## config.mk

```make
export PLATFORM = ihp-sg13g2
export DESIGN_NAME = matmul_stream_core
export DESIGN_NICKNAME = d
export VERILOG_FILES = /design/src/rtl/matmul_pkg.sv /design/src/rtl/mat_bank.sv /design/src/rtl/matmul_stream_core.sv
export SDC_FILE = /design/constraint.sdc
export NUM_CORES = 1
export LEC_CHECK = 0
export BUFFER_PORTS_ARGS = -buffer_cell sg13g2_buf_2
export CAP_MARGIN = 15
export CORE_MARGIN = 30
export CORE_UTILIZATION = 63
export CTS_CLUSTER_SIZE = 7
export DETAILED_ROUTE_END_ITERATION = 8
export PLACE_DENSITY = 0.82
export SYNTH_ARGS = -nofsm -noshare
export SYNTH_HDL_FRONTEND = slang
export SYNTH_SLANG_ARGS = --single-unit
```

## constraint.sdc

```tcl
create_clock -name clk -period 4.3 [get_ports clk]
set_clock_uncertainty 0.15 [all_clocks]
set_input_delay 0.645 -clock clk [delete_from_list [all_inputs] [get_ports clk]]
set_output_delay 0.645 -clock clk [all_outputs]
set_load 0.02 [all_outputs]
```

## src/rtl/matmul_pkg.sv

```systemverilog
// matmul_pkg: state encoding and sizing helper shared by the matmul stream core
package matmul_pkg;

    localparam logic [2:0] ST_IDLE    = 3'd0;
    localparam logic [2:0] ST_LOAD_A  = 3'd1;
    localparam logic [2:0] ST_LOAD_B  = 3'd2;
    localparam logic [2:0] ST_COMPUTE = 3'd3;
    localparam logic [2:0] ST_SEND    = 3'd4;

    typedef enum logic [2:0] {
        IDLE    = ST_IDLE,
        LOAD_A  = ST_LOAD_A,
        LOAD_B  = ST_LOAD_B,
        COMPUTE = ST_COMPUTE,
        SEND    = ST_SEND
    } state_t;

    function automatic int clog2(input int v);
        int r;
        r = 0;
        while ((1 << r) < v) r = r + 1;
        return r;
    endfunction

endpackage

```

## src/rtl/mat_bank.sv

```systemverilog
// mat_bank: square matrix register file, one write port and one combinational read port
module mat_bank
    import matmul_pkg::*;
#(
    parameter int DW    = 8,
    parameter int DEPTH = 16
) (
    input  logic                    clk,
    input  logic                    we,
    input  logic [clog2(DEPTH)-1:0] waddr,
    input  logic [DW-1:0]           wdata,
    input  logic [clog2(DEPTH)-1:0] raddr,
    output logic [DW-1:0]           rdata
);

    logic [DW-1:0] mem_q [DEPTH];
    logic [DW-1:0] mem_d [DEPTH];

    assign rdata = mem_q[raddr];

    // write one element; contents are never reset and persist between jobs
    always_comb begin
        mem_d = mem_q;
        if (we) mem_d[waddr] = wdata;
    end

    // storage register
    always_ff @(posedge clk) begin
        mem_q <= mem_d;
    end

endmodule

```

## src/rtl/matmul_stream_core.sv

```systemverilog
// matmul_stream_core: byte-streamed square matrix multiply, one MAC per cycle
module matmul_stream_core
    import matmul_pkg::*;
#(
    parameter int DW    = 8,
    parameter int MAX_N = 4
) (
    input  logic       clk,
    input  logic       rst,
    input  logic [7:0] in_data,
    input  logic       in_valid,
    output logic       in_ready,
    input  logic       abort,
    output logic [7:0] out_data,
    output logic       out_valid,
    input  logic       out_ready,
    output logic       busy,
    output logic       done,
    output logic       err,
    output logic [2:0] state
);

    localparam int RW = 2 * DW + clog2(MAX_N);
    localparam int RB = (RW + 7) / 8;
    localparam int NW = clog2(MAX_N + 1);
    localparam int AW = clog2(MAX_N * MAX_N);
    localparam int BW = clog2(RB);
    localparam logic [7:0] MAXN_B = 8'(MAX_N);
    localparam logic [BW-1:0] LAST_BYTE = BW'(RB - 1);

    state_t          state_q, state_d;
    logic [NW-1:0]   n_q, n_d, i_q, i_d, j_q, j_d, k_q, k_d, last;
    logic [BW-1:0]   byte_q, byte_d;
    logic [RW-1:0]   acc_q, acc_d, prod;
    logic            err_q, err_d, we_a, we_b;
    logic [AW-1:0]   waddr, raddr_a, raddr_b;
    logic [DW-1:0]   a_rd, b_rd;
    logic [RB*8-1:0] acc_ext;

    assign last      = n_q - NW'(1);
    assign waddr     = AW'(32'(i_q) * MAX_N + 32'(j_q));
    assign raddr_a   = AW'(32'(i_q) * MAX_N + 32'(k_q));
    assign raddr_b   = AW'(32'(k_q) * MAX_N + 32'(j_q));
    assign prod      = RW'(a_rd) * RW'(b_rd);
    assign acc_ext   = (RB * 8)'(acc_q);
    assign out_data  = 8'(acc_ext >> {byte_q, 3'b000});
    assign in_ready  = (state_q == IDLE) || (state_q == LOAD_A) || (state_q == LOAD_B);
    assign out_valid = state_q == SEND;
    assign busy      = state_q != IDLE;
    assign state     = state_q;
    assign err       = err_q;

    mat_bank #(.DW(DW), .DEPTH(MAX_N * MAX_N)) u_bank_a (
        .clk(clk), .we(we_a), .waddr(waddr), .wdata(DW'(in_data)), .raddr(raddr_a), .rdata(a_rd)
    );

    mat_bank #(.DW(DW), .DEPTH(MAX_N * MAX_N)) u_bank_b (
        .clk(clk), .we(we_b), .waddr(waddr), .wdata(DW'(in_data)), .raddr(raddr_b), .rdata(b_rd)
    );

    // job sequencing: size byte, row-major loads, per-element MAC loop, little-endian result bytes
    always_comb begin
        state_d = state_q;
        n_d     = n_q;
        i_d     = i_q;
        j_d     = j_q;
        k_d     = k_q;
        byte_d  = byte_q;
        acc_d   = acc_q;
        err_d   = 1'b0;
        we_a    = 1'b0;
        we_b    = 1'b0;
        done    = 1'b0;
        if (abort) begin
            state_d = IDLE;
            i_d     = '0;
            j_d     = '0;
            k_d     = '0;
            byte_d  = '0;
            acc_d   = '0;
        end else begin
            case (state_q)
                IDLE: if (in_valid) begin
                    if (in_data != 8'd0 && in_data <= MAXN_B) begin
                        n_d     = NW'(in_data);
                        i_d     = '0;
                        j_d     = '0;
                        state_d = LOAD_A;
                    end else begin
                        err_d = 1'b1;
                    end
                end
                LOAD_A, LOAD_B: if (in_valid) begin
                    we_a = state_q == LOAD_A;
                    we_b = state_q == LOAD_B;
                    j_d  = (j_q == last) ? '0 : j_q + 1'b1;
                    if (j_q == last) begin
                        i_d = (i_q == last) ? '0 : i_q + 1'b1;
                        if (i_q == last) begin
                            state_d = (state_q == LOAD_A) ? LOAD_B : COMPUTE;
                            k_d     = '0;
                            acc_d   = '0;
                        end
                    end
                end
                COMPUTE: begin
                    acc_d = acc_q + prod;
                    k_d   = (k_q == last) ? '0 : k_q + 1'b1;
                    if (k_q == last) begin
                        state_d = SEND;
                        byte_d  = '0;
                    end
                end
                SEND: if (out_ready) begin
                    byte_d = (byte_q == LAST_BYTE) ? '0 : byte_q + 1'b1;
                    if (byte_q == LAST_BYTE) begin
                        acc_d   = '0;
                        state_d = COMPUTE;
                        j_d     = (j_q == last) ? '0 : j_q + 1'b1;
                        if (j_q == last) begin
                            i_d = (i_q == last) ? '0 : i_q + 1'b1;
                            if (i_q == last) begin
                                state_d = IDLE;
                                done    = 1'b1;
                            end
                        end
                    end
                end
                default: state_d = IDLE;
            endcase
        end
    end

    // state registers with reset taking priority over every input
    always_ff @(posedge clk) begin
        if (rst) begin
            state_q <= IDLE;
            n_q     <= '0;
            i_q     <= '0;
            j_q     <= '0;
            k_q     <= '0;
            byte_q  <= '0;
            acc_q   <= '0;
            err_q   <= 1'b0;
        end else begin
            state_q <= state_d;
            n_q     <= n_d;
            i_q     <= i_d;
            j_q     <= j_d;
            k_q     <= k_d;
            byte_q  <= byte_d;
            acc_q   <= acc_d;
            err_q   <= err_d;
        end
    end

endmodule

```

; Yosys cells after proc, flatten, opt, wreduce, memory -nomap -nowiden
; Cells that the tools add are included.
[word_totals]
ff_bits = 292
wordCells = 161
[classes]
n_addsub = 9
multipliers = 1
n_lt_le_gt_ge = 5
n_eq_ne = 16
shifts = 1
n_mux = 63
bitwise_logic = 6
reduce_logical = 20
[op_table]
columns = cell, n
row1 = $bwmux W128, 2
row2 = $mux W18, 5
row3 = $mux W3, 23
row4 = $bmux W8 S4, 2
row5 = $pmux W18 S3, 1
row6 = $mux W8, 5
row7 = $demux W8 S4, 1
row8 = $add A18 B16 Y18, 1
row9 = $pmux W3 S3, 2
row10 = $shr A18 B5 Y8, 1
row11 = $mul A8 B8 Y16, 1
row12 = $ge A5 B5 Y1 const B, 3
row13 = $not A4 Y5, 3
row14 = $mux W1, 14
row15 = $add A4 B3 Y4, 3
row16 = $pmux W3 S4, 1
row17 = $reduce_and A6 Y1, 2
row18 = $mux W2, 5
row19 = $ne A2 B2 Y1 const B, 5
row20 = $add A3 B1 Y3 const B, 3
row21 = $eq A3 B3 Y1, 3
row22 = $reduce_bool A3 Y1, 3
row23 = $le A8 B3 Y1 const B, 1
row24 = $reduce_and A4 Y1, 2
row25 = other kinds (20), 29

; Depth between registers and ports, before layout
; Gate-level depths: netlist of run 1.
[depth]
depth_word = 8
mapped_depth = 30
ltp_nobuf = 21

; Modules after synthesis
; Synthesis of run 1 repeated with hierarchy kept, for this count alone.
[hier_totals]
cells_unflattened = 1682
hier_area_um2 = 32527.4
[by_module_without_submodules]
columns = mod, n_inst, cells_each, area_each_um2
row1 = mat_bank, 2, 386, 10951.1
row2 = matmul_stream_core, 1, 910, 10625.2

; Worst setup path after synthesis of run 1
; No wires, ideal clock.
[synth_path]
kind = register to register
start = reg k_q[2]
end = reg acc_q[14]
t_arrival_ps = 3332
required_ps = 4027
setup_slack_ps = 696
path_stages_with_launch = 28
cell_sequence = dfrbpq_1 buf_8 xor2_1 buf_8 mux2_1 a22oi_1 nand3_1 buf_8 a21oi_2 buf_4 xnor2_1 a221oi_1 xor2_1 xnor2_1 xnor2_1 or3_1 a221oi_1 a21o_2 a221oi_1 o21ai_1 buf_2 a21o_1 buf_4 nand3_1 nand3_1 nor2b_1 xnor2_1 o21ai_1
[synth_between]
elab_chain_cells = 8
[synth_lines]
columns = item, line
row1 = "start, declared", matmul_stream_core.sv:32  ; logic [NW-1:0] n_q, n_d, i_q, i_d, j_q, j_d, k_q, k_d, last;
row2 = "start signal, assigned", matmul_stream_core.sv:150  ; k_q <= k_d;
row3 = $add A4 B3 Y4, matmul_stream_core.sv:42  ; assign raddr_a = AW'(32'(i_q) * MAX_N + 32'(k_q));
row4 = $not A4 Y5 (implied by the code), mat_bank.sv:19  ; assign rdata = mem_q[raddr];
row5 = $bmux W8 S4, mat_bank.sv:19
row6 = $mux W8 (implied by the code) (2 in series), mat_bank.sv:19
row7 = $mul A8 B8 Y16, matmul_stream_core.sv:44  ; assign prod = RW'(a_rd) * RW'(b_rd);
row8 = $add A18 B16 Y18, matmul_stream_core.sv:107  ; acc_d = acc_q + prod;
row9 = $pmux W18 S3, matmul_stream_core.sv:82  ; case (state_q)
row10 = "end signal, assigned", matmul_stream_core.sv:143  ; acc_q <= '0;
row11 = "end signal, assigned", matmul_stream_core.sv:152  ; acc_q <= acc_d;
row12 = "end, declared", matmul_stream_core.sv:34  ; logic [RW-1:0] acc_q, acc_d, prod;
; Every way passes these cells. The select of a mux whose other input is x is not followed.
; A chain may end at the register's enable or synchronous reset.

; Final worst setup path of run 1
[layout_path]
start = reg i_q[0]
end = reg acc_q[10]
[layout_between]
elab_chain_cells = 8
[layout_lines]
columns = item, line
row1 = "start, declared", matmul_stream_core.sv:32
row2 = "start signal, assigned", matmul_stream_core.sv:148  ; i_q <= i_d;
row3 = $add A4 B3 Y4, matmul_stream_core.sv:42
row4 = $not A4 Y5 (implied by the code), mat_bank.sv:19
row5 = $bmux W8 S4, mat_bank.sv:19
row6 = $mux W8 (implied by the code) (2 in series), mat_bank.sv:19
row7 = $mul A8 B8 Y16, matmul_stream_core.sv:44
row8 = $add A18 B16 Y18, matmul_stream_core.sv:107
row9 = $pmux W18 S3, matmul_stream_core.sv:82
; Several ways; a longest one is shown, not always the timed one. The select of a mux whose other input is x is not followed.

==> results_dict.tcl, run 1 <==
set metrics [dict create \
    crit_path_start_kind "flop" \
    synthesis.area_mm2 0.0332 \
    num_io_pins 29 \
    netSwitchingFraction_pct 14.9 \
    dpl_cell_area_mm2 0.0349 \
    via_count 14311 \
    placement_rows 60 \
    insertion_delay_ns 0.32 \
    finalWorstPathRequiredPeriod_ns 4.14 \
    fp.dieArea_mm2 0.0838 \
    clockPowerShare_pct 41.0 \
    cp.required_ns 4.34 \
    end_kind "flop" \
    h-tree-depth 3 \
    ctsLongestPathBuffers 3 \
    cp_max_fo 8 \
    iteration_0_drc_count_of_the_detailed_router 1027 \
    pins_over_their_fanout_limit 0 \
    drive_above_1_share_pct 7.66 \
    finish.instance_area_mm2 0.0379 \
    max_freq_mhz 242 \
    finalMaxSlewViolations 0 \
    cts_tree "done" \
    setup_viol_count_final 0 \
    place.port_buffers 28 \
    worst_slew_margin_rel_pct 73.8 \
    synthCells 1817 \
    viasPerCell 6.49 \
    cellInternalPower_mw 5.48 \
    tritoncts_num_sinks 292 \
    warning_count_from_the_yosys_run 1 \
    grt_first_pass_wirelength_um 98000 \
    worstHoldPathType "reg2reg" \
    cp_slowest_cell "sg13g2_a221oi_1" \
    initial_core_util_pct 63.9 \
    tightest_slew_ns 0.658 \
    grt.overflow.total 0 \
    power_density_mw_per_mm2 170 \
    post_synth.cell_area_avg_um2 18.3 \
    drv.max_cap_violation_count 0 \
    worstPathArrival_ns 4.18 \
    finalHoldViolCount 0 \
    final_cells 2205 \
    dp_cells 2083 \
    ant_nets 0 \
    vdd.ir_drop.worst_mv 3.17 \
    max_stage_delay_ns 0.25 \
    period_share_pct 96.3 \
    count_of_state_elements_after_synthesis 292 \
    outcome "complete, no violations" \
    avgRoutedWirePerCell_um 29.5 \
    crit_path_frequent_cell "sg13g2_buf_1" \
    hpwl_um 48300 \
    power.leakage_nw 1140 \
    netSwitchingPower_mw 0.960 \
    groute.usage.overall_pct 9.72 \
    clock_tree.root_cell "sg13g2_buf_8" \
    synth-seq-area-share_pct 43.1 \
    ant_diodes 0 \
    floorplan.core_area_mm2 0.0519 \
    route.detailed.drc 0 \
    critical_path_class "reg2reg" \
    nWellTaps 0 \
    power.combinational.fraction_pct 1.8 \
    power_frac_seq_pct 57.3 \
    via_count_of_the_first_global_routing_pass 13643 \
    place_congestion 0.472 \
    grt_start_max_net_pins 9 \
    cts-buffers-inserted 51 \
    synth_cell_types 37 \
    fin_hold_ws_ns 0.164 \
    antenna_violations_before_repair 0 \
    clkSlewWorstSetupHoldPaths_ns 0.03 \
    firstDrtPassIters 5 \
    finalWirelength_um 65000 \
    finish.net_count 2213 \
    area.growth.synth_to_final_pct 14.2 \
    die-width_um 290 \
    die_h_um 290 \
    synth_ff_type "sg13g2_dfrbpq_1" \
]
## flip-flops by register name, indices dropped and copies added, names as in the netlist
name            cells
acc_q              18
byte_q              2
err                 1
i_q                 3
j_q                 3
k_q                 3
n_q                 3
state               3
u_bank_a.mem_q    128
u_bank_b.mem_q    128
## power by group through the flow
stage / Clock, mW / Sequential, mW / Combinational (mW)
final: 2.64 / 3.69 / 0.113
after global routing: 2.74 / 3.69 / 0.126
after CTS: 2.63 / 3.69 / 0.103
after detailed placement: 0 / 3.72 / 0.102
after global placement: 0 / 3.72 / 0.0997
after floorplan: 0 / 3.72 / 0.0746
## Yosys cell counts, types with 2 or more instances
master | count | area share (%)
sg13g2_buf_4 | 20 | 0.87
sg13g2_and2_1 | 41 | 1.1
sg13g2_nand4_1 | 15 | 0.49
sg13g2_a22oi_1 | 42 | 1.4
sg13g2_nand3_1 | 28 | 0.77
sg13g2_a21oi_1 | 70 | 1.9
sg13g2_and3_1 | 8 | 0.31
sg13g2_inv_2 | 2 | 0.044
sg13g2_nor2_1 | 107 | 2.3
sg13g2_a221oi_1 | 23 | 1.0
sg13g2_nand2b_1 | 27 | 0.74
sg13g2_and4_1 | 4 | 0.17
sg13g2_mux4_1 | 62 | 7.1
sg13g2_inv_1 | 71 | 1.2
sg13g2_buf_2 | 26 | 0.71
sg13g2_nor3_2 | 4 | 0.20
sg13g2_or4_1 | 4 | 0.17
sg13g2_dfrbpq_1 | 292 | 43
sg13g2_a21o_1 | 30 | 1.1
sg13g2_nor2b_1 | 30 | 0.82
sg13g2_nor3_1 | 36 | 0.98
sg13g2_a21oi_2 | 2 | 0.087
sg13g2_nor4_1 | 4 | 0.13
sg13g2_or2_1 | 18 | 0.49
sg13g2_xnor2_1 | 101 | 4.4
sg13g2_buf_1 | 143 | 3.1
sg13g2_nand3b_1 | 8 | 0.31
sg13g2_xor2_1 | 32 | 1.4
sg13g2_mux2_1 | 288 | 16
sg13g2_buf_8 | 18 | 1.3
sg13g2_or3_1 | 7 | 0.27
sg13g2_o21ai_1 | 96 | 2.6
sg13g2_nand2_1 | 153 | 3.3
sg13g2_nor4_2 | 2 | 0.13
## routing by layer
metal | GRT usage, % | up-vias | routed length [µm]
Metal1 | - | 7051 | -
Metal2 | 26.2 | 6652 | 35900
Metal3 | 13.7 | 601 | 25300
Metal4 | 0.368 | 7 | 3830
Metal5 | 0 | - | 42
## worst max-delay path, delay by kind of cell, from the launching register on
family          cells  cell delay [ns]
compound gates      5             0.84
buf+inv            14             1.36
mux                 1             0.20
xor+xnor            4             0.65
simple gates        6             0.61
flops               1             0.22
## kinds of logic (layout without fill, tap and decap cells)
kind of cell / count (synthesis) / in the layout / share of synthesized area, %
AOI/OAI and AO/OA: 264 / 264 / 8.19
xor gates and xnor gates: 133 / 133 / 5.82
DFF: 292 / 292 / 43.1
buffers and inverters: 280 / 377 / 7.20
other: 1 / 292 / 0.0219
and+or+nand+nor: 497 / 497 / 12.8
muxes: 350 / 350 / 22.9
## through the flow
stage                     utilization [%]  worst slack (ns)  setup TNS (ns)  total power [mW]
after floorplan                         -             0.696               0              3.79
after global placement               67.1            0.0607               0              3.82
after detailed placement             67.1           -0.0993          -0.335              3.82
after CTS                            71.9           0.00367               0              6.42
after global routing                 73.0            -0.106          -0.344              6.55
final                                73.0             0.160               0              6.44
## cell type report
cell class | instances | area [µm²]
multi-input cells | 1244 | 16500
clock inverters | 1 | 7.26
flip-flops and latches | 292 | 14300
clock buffers | 57 | 2390
inverters | 73 | 403
repair buffers | 246 | 2150
fillers | 2144 | 14000
tie cells | 292 | 2120
## path summary, 6_finish.rpt
path / start / to / slack, ns / cells after the start
worst max-delay path: i_q[0] / acc_q[10] / 0.16 / 30
worst min-delay path: u_bank_a.mem_q[5] / u_bank_a.mem_q[5] / 0.16 / 1
worst max register to register: i_q[0] / acc_q[10] / 0.16 / 30
worst min register to register: u_bank_a.mem_q[5] / u_bank_a.mem_q[5] / 0.16 / 1
## cells in the final DEF, fill, tap and decap left out, types with 34 or more instances in the layout
master,n
sg13g2_o21ai_1,96
sg13g2_buf_2,60
sg13g2_mux4_1,62
sg13g2_nor2_1,104
sg13g2_a22oi_1,42
sg13g2_nor3_1,34
sg13g2_buf_1,165
sg13g2_xnor2_1,101
sg13g2_dfrbpq_1,286
sg13g2_inv_1,70
sg13g2_a21oi_1,70
sg13g2_and2_1,41
sg13g2_nand2_1,151
sg13g2_buf_16,48
sg13g2_mux2_1,288
sg13g2_tiehi,292
## timing repair
item                       CTS  global route
hold buffers                 0             0
setup endpoints to repair    4             7
setup buffers                5            59
gates resized for setup      1            35
pin swaps                    3            42
(Power assumes the default switching activity.)
==> run 2: changes to the inputs <==
- CORE_UTILIZATION: 63 -> 57
- PLACE_DENSITY: 0.82 -> 0.79
- clock period: 4.3 -> 3.33 ns (I/O delays scaled with it)
==> results_dict.tcl, run 2 (synthesis gave the netlist of run 1 again) <==
set metrics [dict create \
    violations "negative setup slack" \
    finalWirelength_um 74000 \
    period_share_pct 121 \
    tritoncts_num_sinks 292 \
    detail_route.wirelength.metal2_um 41000 \
    worstPathArrival_ns 4.08 \
    grt.overflow.total 0 \
    ant_nets 0 \
    avgRoutedWirePerCell_um 28.0 \
    clock_tree.root_cell "sg13g2_buf_8" \
    nWellTaps 0 \
    layout_setup_ws_ns -0.714 \
    dp_cells 2524 \
    nFillCells 2302 \
    holdBufCountCts 0 \
    insertion_delay_ns 0.32 \
    power.leakage_nw 1300 \
    viasPerCell 6.16 \
    vdd.ir_drop.worst_mv 15.2 \
    ant_diodes 0 \
    finalMaxSlewViolations 0 \
    area.growth.synth_to_final_pct 26.3 \
    critical_path_class "reg2reg" \
    mostFrequentLayoutCells "sg13g2_buf_1, sg13g2_tiehi, sg13g2_mux2_1" \
    final_cells 2648 \
    initial_core_util_pct 57.9 \
    hpwl_um 53500 \
    ctsLongestPathBuffers 3 \
    finish.instance_area_mm2 0.0419 \
    die_h_um 301 \
    dpl_cell_area_mm2 0.0388 \
    max_freq_mhz 247 \
    top_regs "u_bank_a.mem_q (128), u_bank_b.mem_q (128), acc_q (18)" \
    outcome "finished, violations left" \
    most_frequent_standard_cell_in_the_layout_excluding_fill_and_tap_cells "sg13g2_buf_1" \
    drv.max_cap_violation_count 0 \
    finalWorstPathRequiredPeriod_ns 4.04 \
    firstDrtPassIters 5 \
    h-tree-depth 3 \
    route.detailed.drc 0 \
    place_congestion 0.481 \
    finish.net_count 2656 \
    drive_above_1_share_pct 8.95 \
    cts_tree "done" \
    fp.dieArea_mm2 0.0908 \
    iteration_0_drc_count_of_the_detailed_router 1276 \
    crit_path_start_kind "flop" \
    route.metal3.wl_um 27500 \
    tightest_slew_ns 0.507 \
    wire_length_on_metal4_um 5500 \
    antenna_violations_before_repair 0 \
    cp_max_fo 8 \
    via_count_of_the_first_global_routing_pass 15834 \
    cts-buffers-inserted 51 \
    grt_start_max_net_pins 9 \
    finalHoldViolCount 0 \
    worstHoldPathType "reg2reg" \
    finalPower_mw 8.32 \
    worst_slew_margin_rel_pct 79.8 \
    end_kind "flop" \
    groute.usage.overall_pct 10.5 \
    placement_rows 63 \
    clkSlewWorstSetupHoldPaths_ns 0.02 \
    cp.required_ns 3.37 \
    rsz_0062_raised_after_global_routing "true" \
    die-width_um 301 \
    grt_first_pass_wirelength_um 113000 \
    via_count 16311 \
    pins_over_their_fanout_limit 0 \
    setup_viol_count_final 9 \
    power_density_mw_per_mm2 199 \
    num_io_pins 29 \
    place.port_buffers 28 \
    floorplan.core_area_mm2 0.0574 \
]
[run 2: cell count changes in the layout (fill, tap and decap cells not counted), moves of 5 or more]
| cell | before | now |
|---|---|---|
| sg13g2_buf_1 | 165 | 555 |
| sg13g2_buf_8 | 20 | 46 |
| sg13g2_buf_2 | 60 | 79 |
| sg13g2_buf_16 | 48 | 54 |
| sg13g2_a21oi_1 | 70 | 65 |
| sg13g2_a21oi_2 | 2 | 7 |
[run 2: area by class of cell]
class	instances	area [µm²]	area share, %
multi-input combinational	1244	16600	39.6
sequential	292	14300	34.2
timing repair buffer	689	6060	14.5
clock buffer	57	2390	5.70
tie	292	2120	5.06
inverter	73	403	0.961
clock inverter	1	7.26	0.0173
[run 2: worst max-delay path, stage by stage (launching register included)]
cell and delay [ns]:
sg13g2_dfrbpq_2 0.19, sg13g2_xor2_1 0.15, sg13g2_buf_8 0.14, sg13g2_buf_8 0.08, sg13g2_mux2_1 0.16, sg13g2_a221oi_1 0.25, sg13g2_a21o_2 0.24, sg13g2_buf_1 0.09
sg13g2_a22oi_1 0.07, sg13g2_o21ai_1 0.17, sg13g2_xnor2_1 0.17, sg13g2_xor2_1 0.16, sg13g2_buf_2 0.13, sg13g2_buf_1 0.08, sg13g2_o21ai_1 0.05, sg13g2_mux2_1 0.13
sg13g2_a22oi_1 0.14, sg13g2_nand4_1 0.14, sg13g2_a21o_2 0.16, sg13g2_a221oi_1 0.09, sg13g2_buf_2 0.12, sg13g2_o21ai_1 0.11, sg13g2_a21oi_1 0.11, sg13g2_a21oi_2 0.05
sg13g2_a221oi_1 0.21, sg13g2_nor2_2 0.10, sg13g2_nand3b_1 0.12, sg13g2_a221oi_1 0.14
[run 2: path summary, 6_finish.rpt]
check                     startpoint                 end  slack [ns]  cells past startpoint
setup / recovery              k_q[2]           acc_q[17]       -0.71                     27
hold / removal    u_bank_b.mem_q[82]  u_bank_b.mem_q[82]        0.17                      1
setup reg to reg              k_q[2]           acc_q[17]       -0.71                     27
hold reg to reg   u_bank_b.mem_q[82]  u_bank_b.mem_q[82]        0.17                      1
[run 2: routing by layer]
metal   up-vias  GRT usage [%]  part of all wire (%)
Metal1     7944              -                     -
Metal2     7529           28.7                    55
Metal3      828           14.3                    37
Metal4       10          0.706                   7.4
Metal5        -         0.0190                 0.081
[run 2: stage by stage]
step                      setup TNS, ns  utilization (%)  hold slack (ns)  setup slack, ns
after floorplan                  -0.984                -            0.147           -0.256
after global placement            -3.15             67.5            0.158           -0.551
after detailed placement          -4.33             67.5            0.160           -0.693
after CTS                         -3.28             72.7            0.161           -0.477
after global routing              -5.92             73.0            0.150           -0.851
final                             -4.63             73.0            0.165           -0.714
[run 2: timing repair]
action                                 4_1_cts  5_1_grt
setup endpoints to repair                   10       11
setup buffers                               57       25
gates resized for setup                     33       22
pin swaps                                   54       51
endpoints found under the hold margin        0        0
[run 2: where the power goes]
part	internal [mW]	switching [mW]	total, mW
Clock	2.28	1.12	3.40
Sequential	4.76	0.00199	4.76
Combinational	0.0397	0.119	0.159
Total	7.08	1.24	8.32
==> run 3: changes to the inputs <==
- CTS_CLUSTER_SIZE: 7 -> unset
- GPL_TIMING_DRIVEN: unset -> 0
==> results_dict.tcl, run 3 (synthesis gave the netlist of run 1 again) <==
set metrics [dict create \
    die-width_um 301 \
    detail_route.wirelength.metal2_um 41000 \
    critical_path_class "reg2reg" \
    area.growth.synth_to_final_pct 21.7 \
    worst_r2r_path_depth 31 \
    top_regs "u_bank_a.mem_q (128), u_bank_b.mem_q (128), acc_q (18)" \
    initial_core_util_pct 57.9 \
    insertion_delay_ns 0.31 \
    tightest_slew_ns 0.670 \
    multi_input_area_mm2 0.0167 \
    critical_path.top_delay_family "compound AO/OA/AOI/OAI gates" \
    h-tree-depth 3 \
    wire_length_on_metal4_um 7290 \
    crit_path_start_kind "flop" \
    dp_cells 2206 \
    cp.required_ns 3.35 \
    most_frequent_standard_cell_in_the_layout_excluding_fill_and_tap_cells "sg13g2_tiehi" \
    vdd.ir_drop.worst_mv 5.85 \
    clkSlewWorstSetupHoldPaths_ns 0.03 \
    layout_setup_ws_ns -0.829 \
    period_share_pct 125 \
    finalWirelength_um 76900 \
    worstHoldPathType "reg2reg" \
    rsz_0062_raised_after_global_routing "true" \
    worstPathArrival_ns 4.18 \
    finish.net_count 2380 \
    cp_max_fo 8 \
    num_io_pins 29 \
    ctsLongestPathBuffers 3 \
    nFillCells 2462 \
    via_count_of_the_first_global_routing_pass 14671 \
    max_freq_mhz 240 \
    end_kind "flop" \
    drive_above_1_share_pct 11.2 \
    finalMaxSlewViolations 0 \
    max_stage_delay_ns 0.20 \
    min_path_cells 1 \
    power.leakage_nw 1370 \
    grt_first_pass_wirelength_um 113000 \
    die_h_um 301 \
    worst_slew_margin_rel_pct 73.3 \
    crit_path_frequent_cell "sg13g2_buf_8" \
    route.detailed.drc 0 \
    placement_rows 63 \
    antenna_violations_before_repair 0 \
    outcome "finished, violations left" \
    violations "negative setup slack" \
    route.metal3.wl_um 28500 \
    hpwl_um 56500 \
    holdBufCountCts 0 \
    clock_tree.root_cell "sg13g2_buf_8" \
    place_congestion 0.462 \
    path_depth 31 \
    cts_tree "done" \
    fp.dieArea_mm2 0.0908 \
    cts-buffers-inserted 46 \
    drv.max_cap_violation_count 0 \
    final_cells 2370 \
    place.port_buffers 19 \
    critical_path.n_buffers_inverters 11 \
    finalWorstPathRequiredPeriod_ns 4.16 \
    floorplan.core_area_mm2 0.0574 \
    tritoncts_num_sinks 292 \
    mostFrequentLayoutCells "sg13g2_tiehi, sg13g2_dfrbpq_1, sg13g2_mux2_1" \
    iteration_0_drc_count_of_the_detailed_router 1142 \
    pins_over_their_fanout_limit 0 \
    power_density_mw_per_mm2 198 \
    ant_diodes 0 \
    ant_nets 0 \
    firstDrtPassIters 5 \
    finalHoldViolCount 0 \
    avgRoutedWirePerCell_um 32.4 \
    dpl_cell_area_mm2 0.0361 \
    setup_viol_count_final 11 \
    grt_start_max_net_pins 9 \
    nWellTaps 0 \
    finalPower_mw 7.99 \
    via_count 15479 \
    grt.overflow.total 0 \
    postLayoutCoreUtil_pct 70.4 \
    groute.usage.overall_pct 10.9 \
    finish.instance_area_mm2 0.0404 \
    ff_latch_area_mm2 0.0143 \
    cp_slowest_cell "sg13g2_xor2_1" \
    viasPerCell 6.53 \
]
## run 3: cell types whose count changed in the layout (fill, tap and decap cells not counted), moves of 5 or more
cell           change
sg13g2_buf_1     -294
sg13g2_buf_16      +7
sg13g2_buf_4       +7
sg13g2_buf_8       +6
sg13g2_nor3_1      -5
sg13g2_nor3_2      +5
## run 3: worst paths after layout
| path | slack (ns) | start | to |
|---|---|---|---|
| setup / recovery | -0.83 | i_q[0] | acc_q[17] |
| hold / removal | 0.17 | u_bank_a.mem_q[29] | u_bank_a.mem_q[29] |
| setup reg to reg | -0.83 | i_q[0] | acc_q[17] |
| hold reg to reg | 0.17 | u_bank_a.mem_q[29] | u_bank_a.mem_q[29] |
## run 3: report_power, final
| group | internal, mW | switching [mW] |
|---|---|---|
| clock | 1.96 | 1.07 |
| combinational | 0.0511 | 0.145 |
| sequential | 4.76 | 0.00167 |
## run 3: per-layer routing
layer   track usage, %  vias up  share of wire, %
Metal1               -     7410                 -
Metal2            29.4     7203                53
Metal3            14.4      859                37
Metal4            1.36        7               9.5
Metal5          0.0190        -             0.085
## run 3: stage by stage
stage	setup slack (ns)	TNS, ns	hold slack (ns)
final	-0.829	-5.99	0.165
after global routing	-1.06	-8.51	0.176
after CTS	-0.714	-6.54	0.166
after detailed placement	-2.13	-22.74	0.159
after global placement	-0.935	-6.20	0.157
after floorplan	-0.256	-0.984	0.147
## run 3: what timing repair did
action | 4_1_cts | 5_1_grt
setup buffers | 130 | 28
hold endpoints to repair | 0 | 0
pin swaps | 80 | 63
setup endpoints to repair | 19 | 12
gates cloned | 0 | 0
resized for setup | 182 | 35
## run 3: area by class of cell
type,count,area share (%)
Multi-Input combinational cell,1244,41.4
Sequential cell,292,35.4
Timing Repair Buffer,218,6.43
Buffer,200,5.44
Tie cell,292,5.25
Clock buffer,50,5.08
Inverter,73,0.997
Clock inverter,1,0.0135
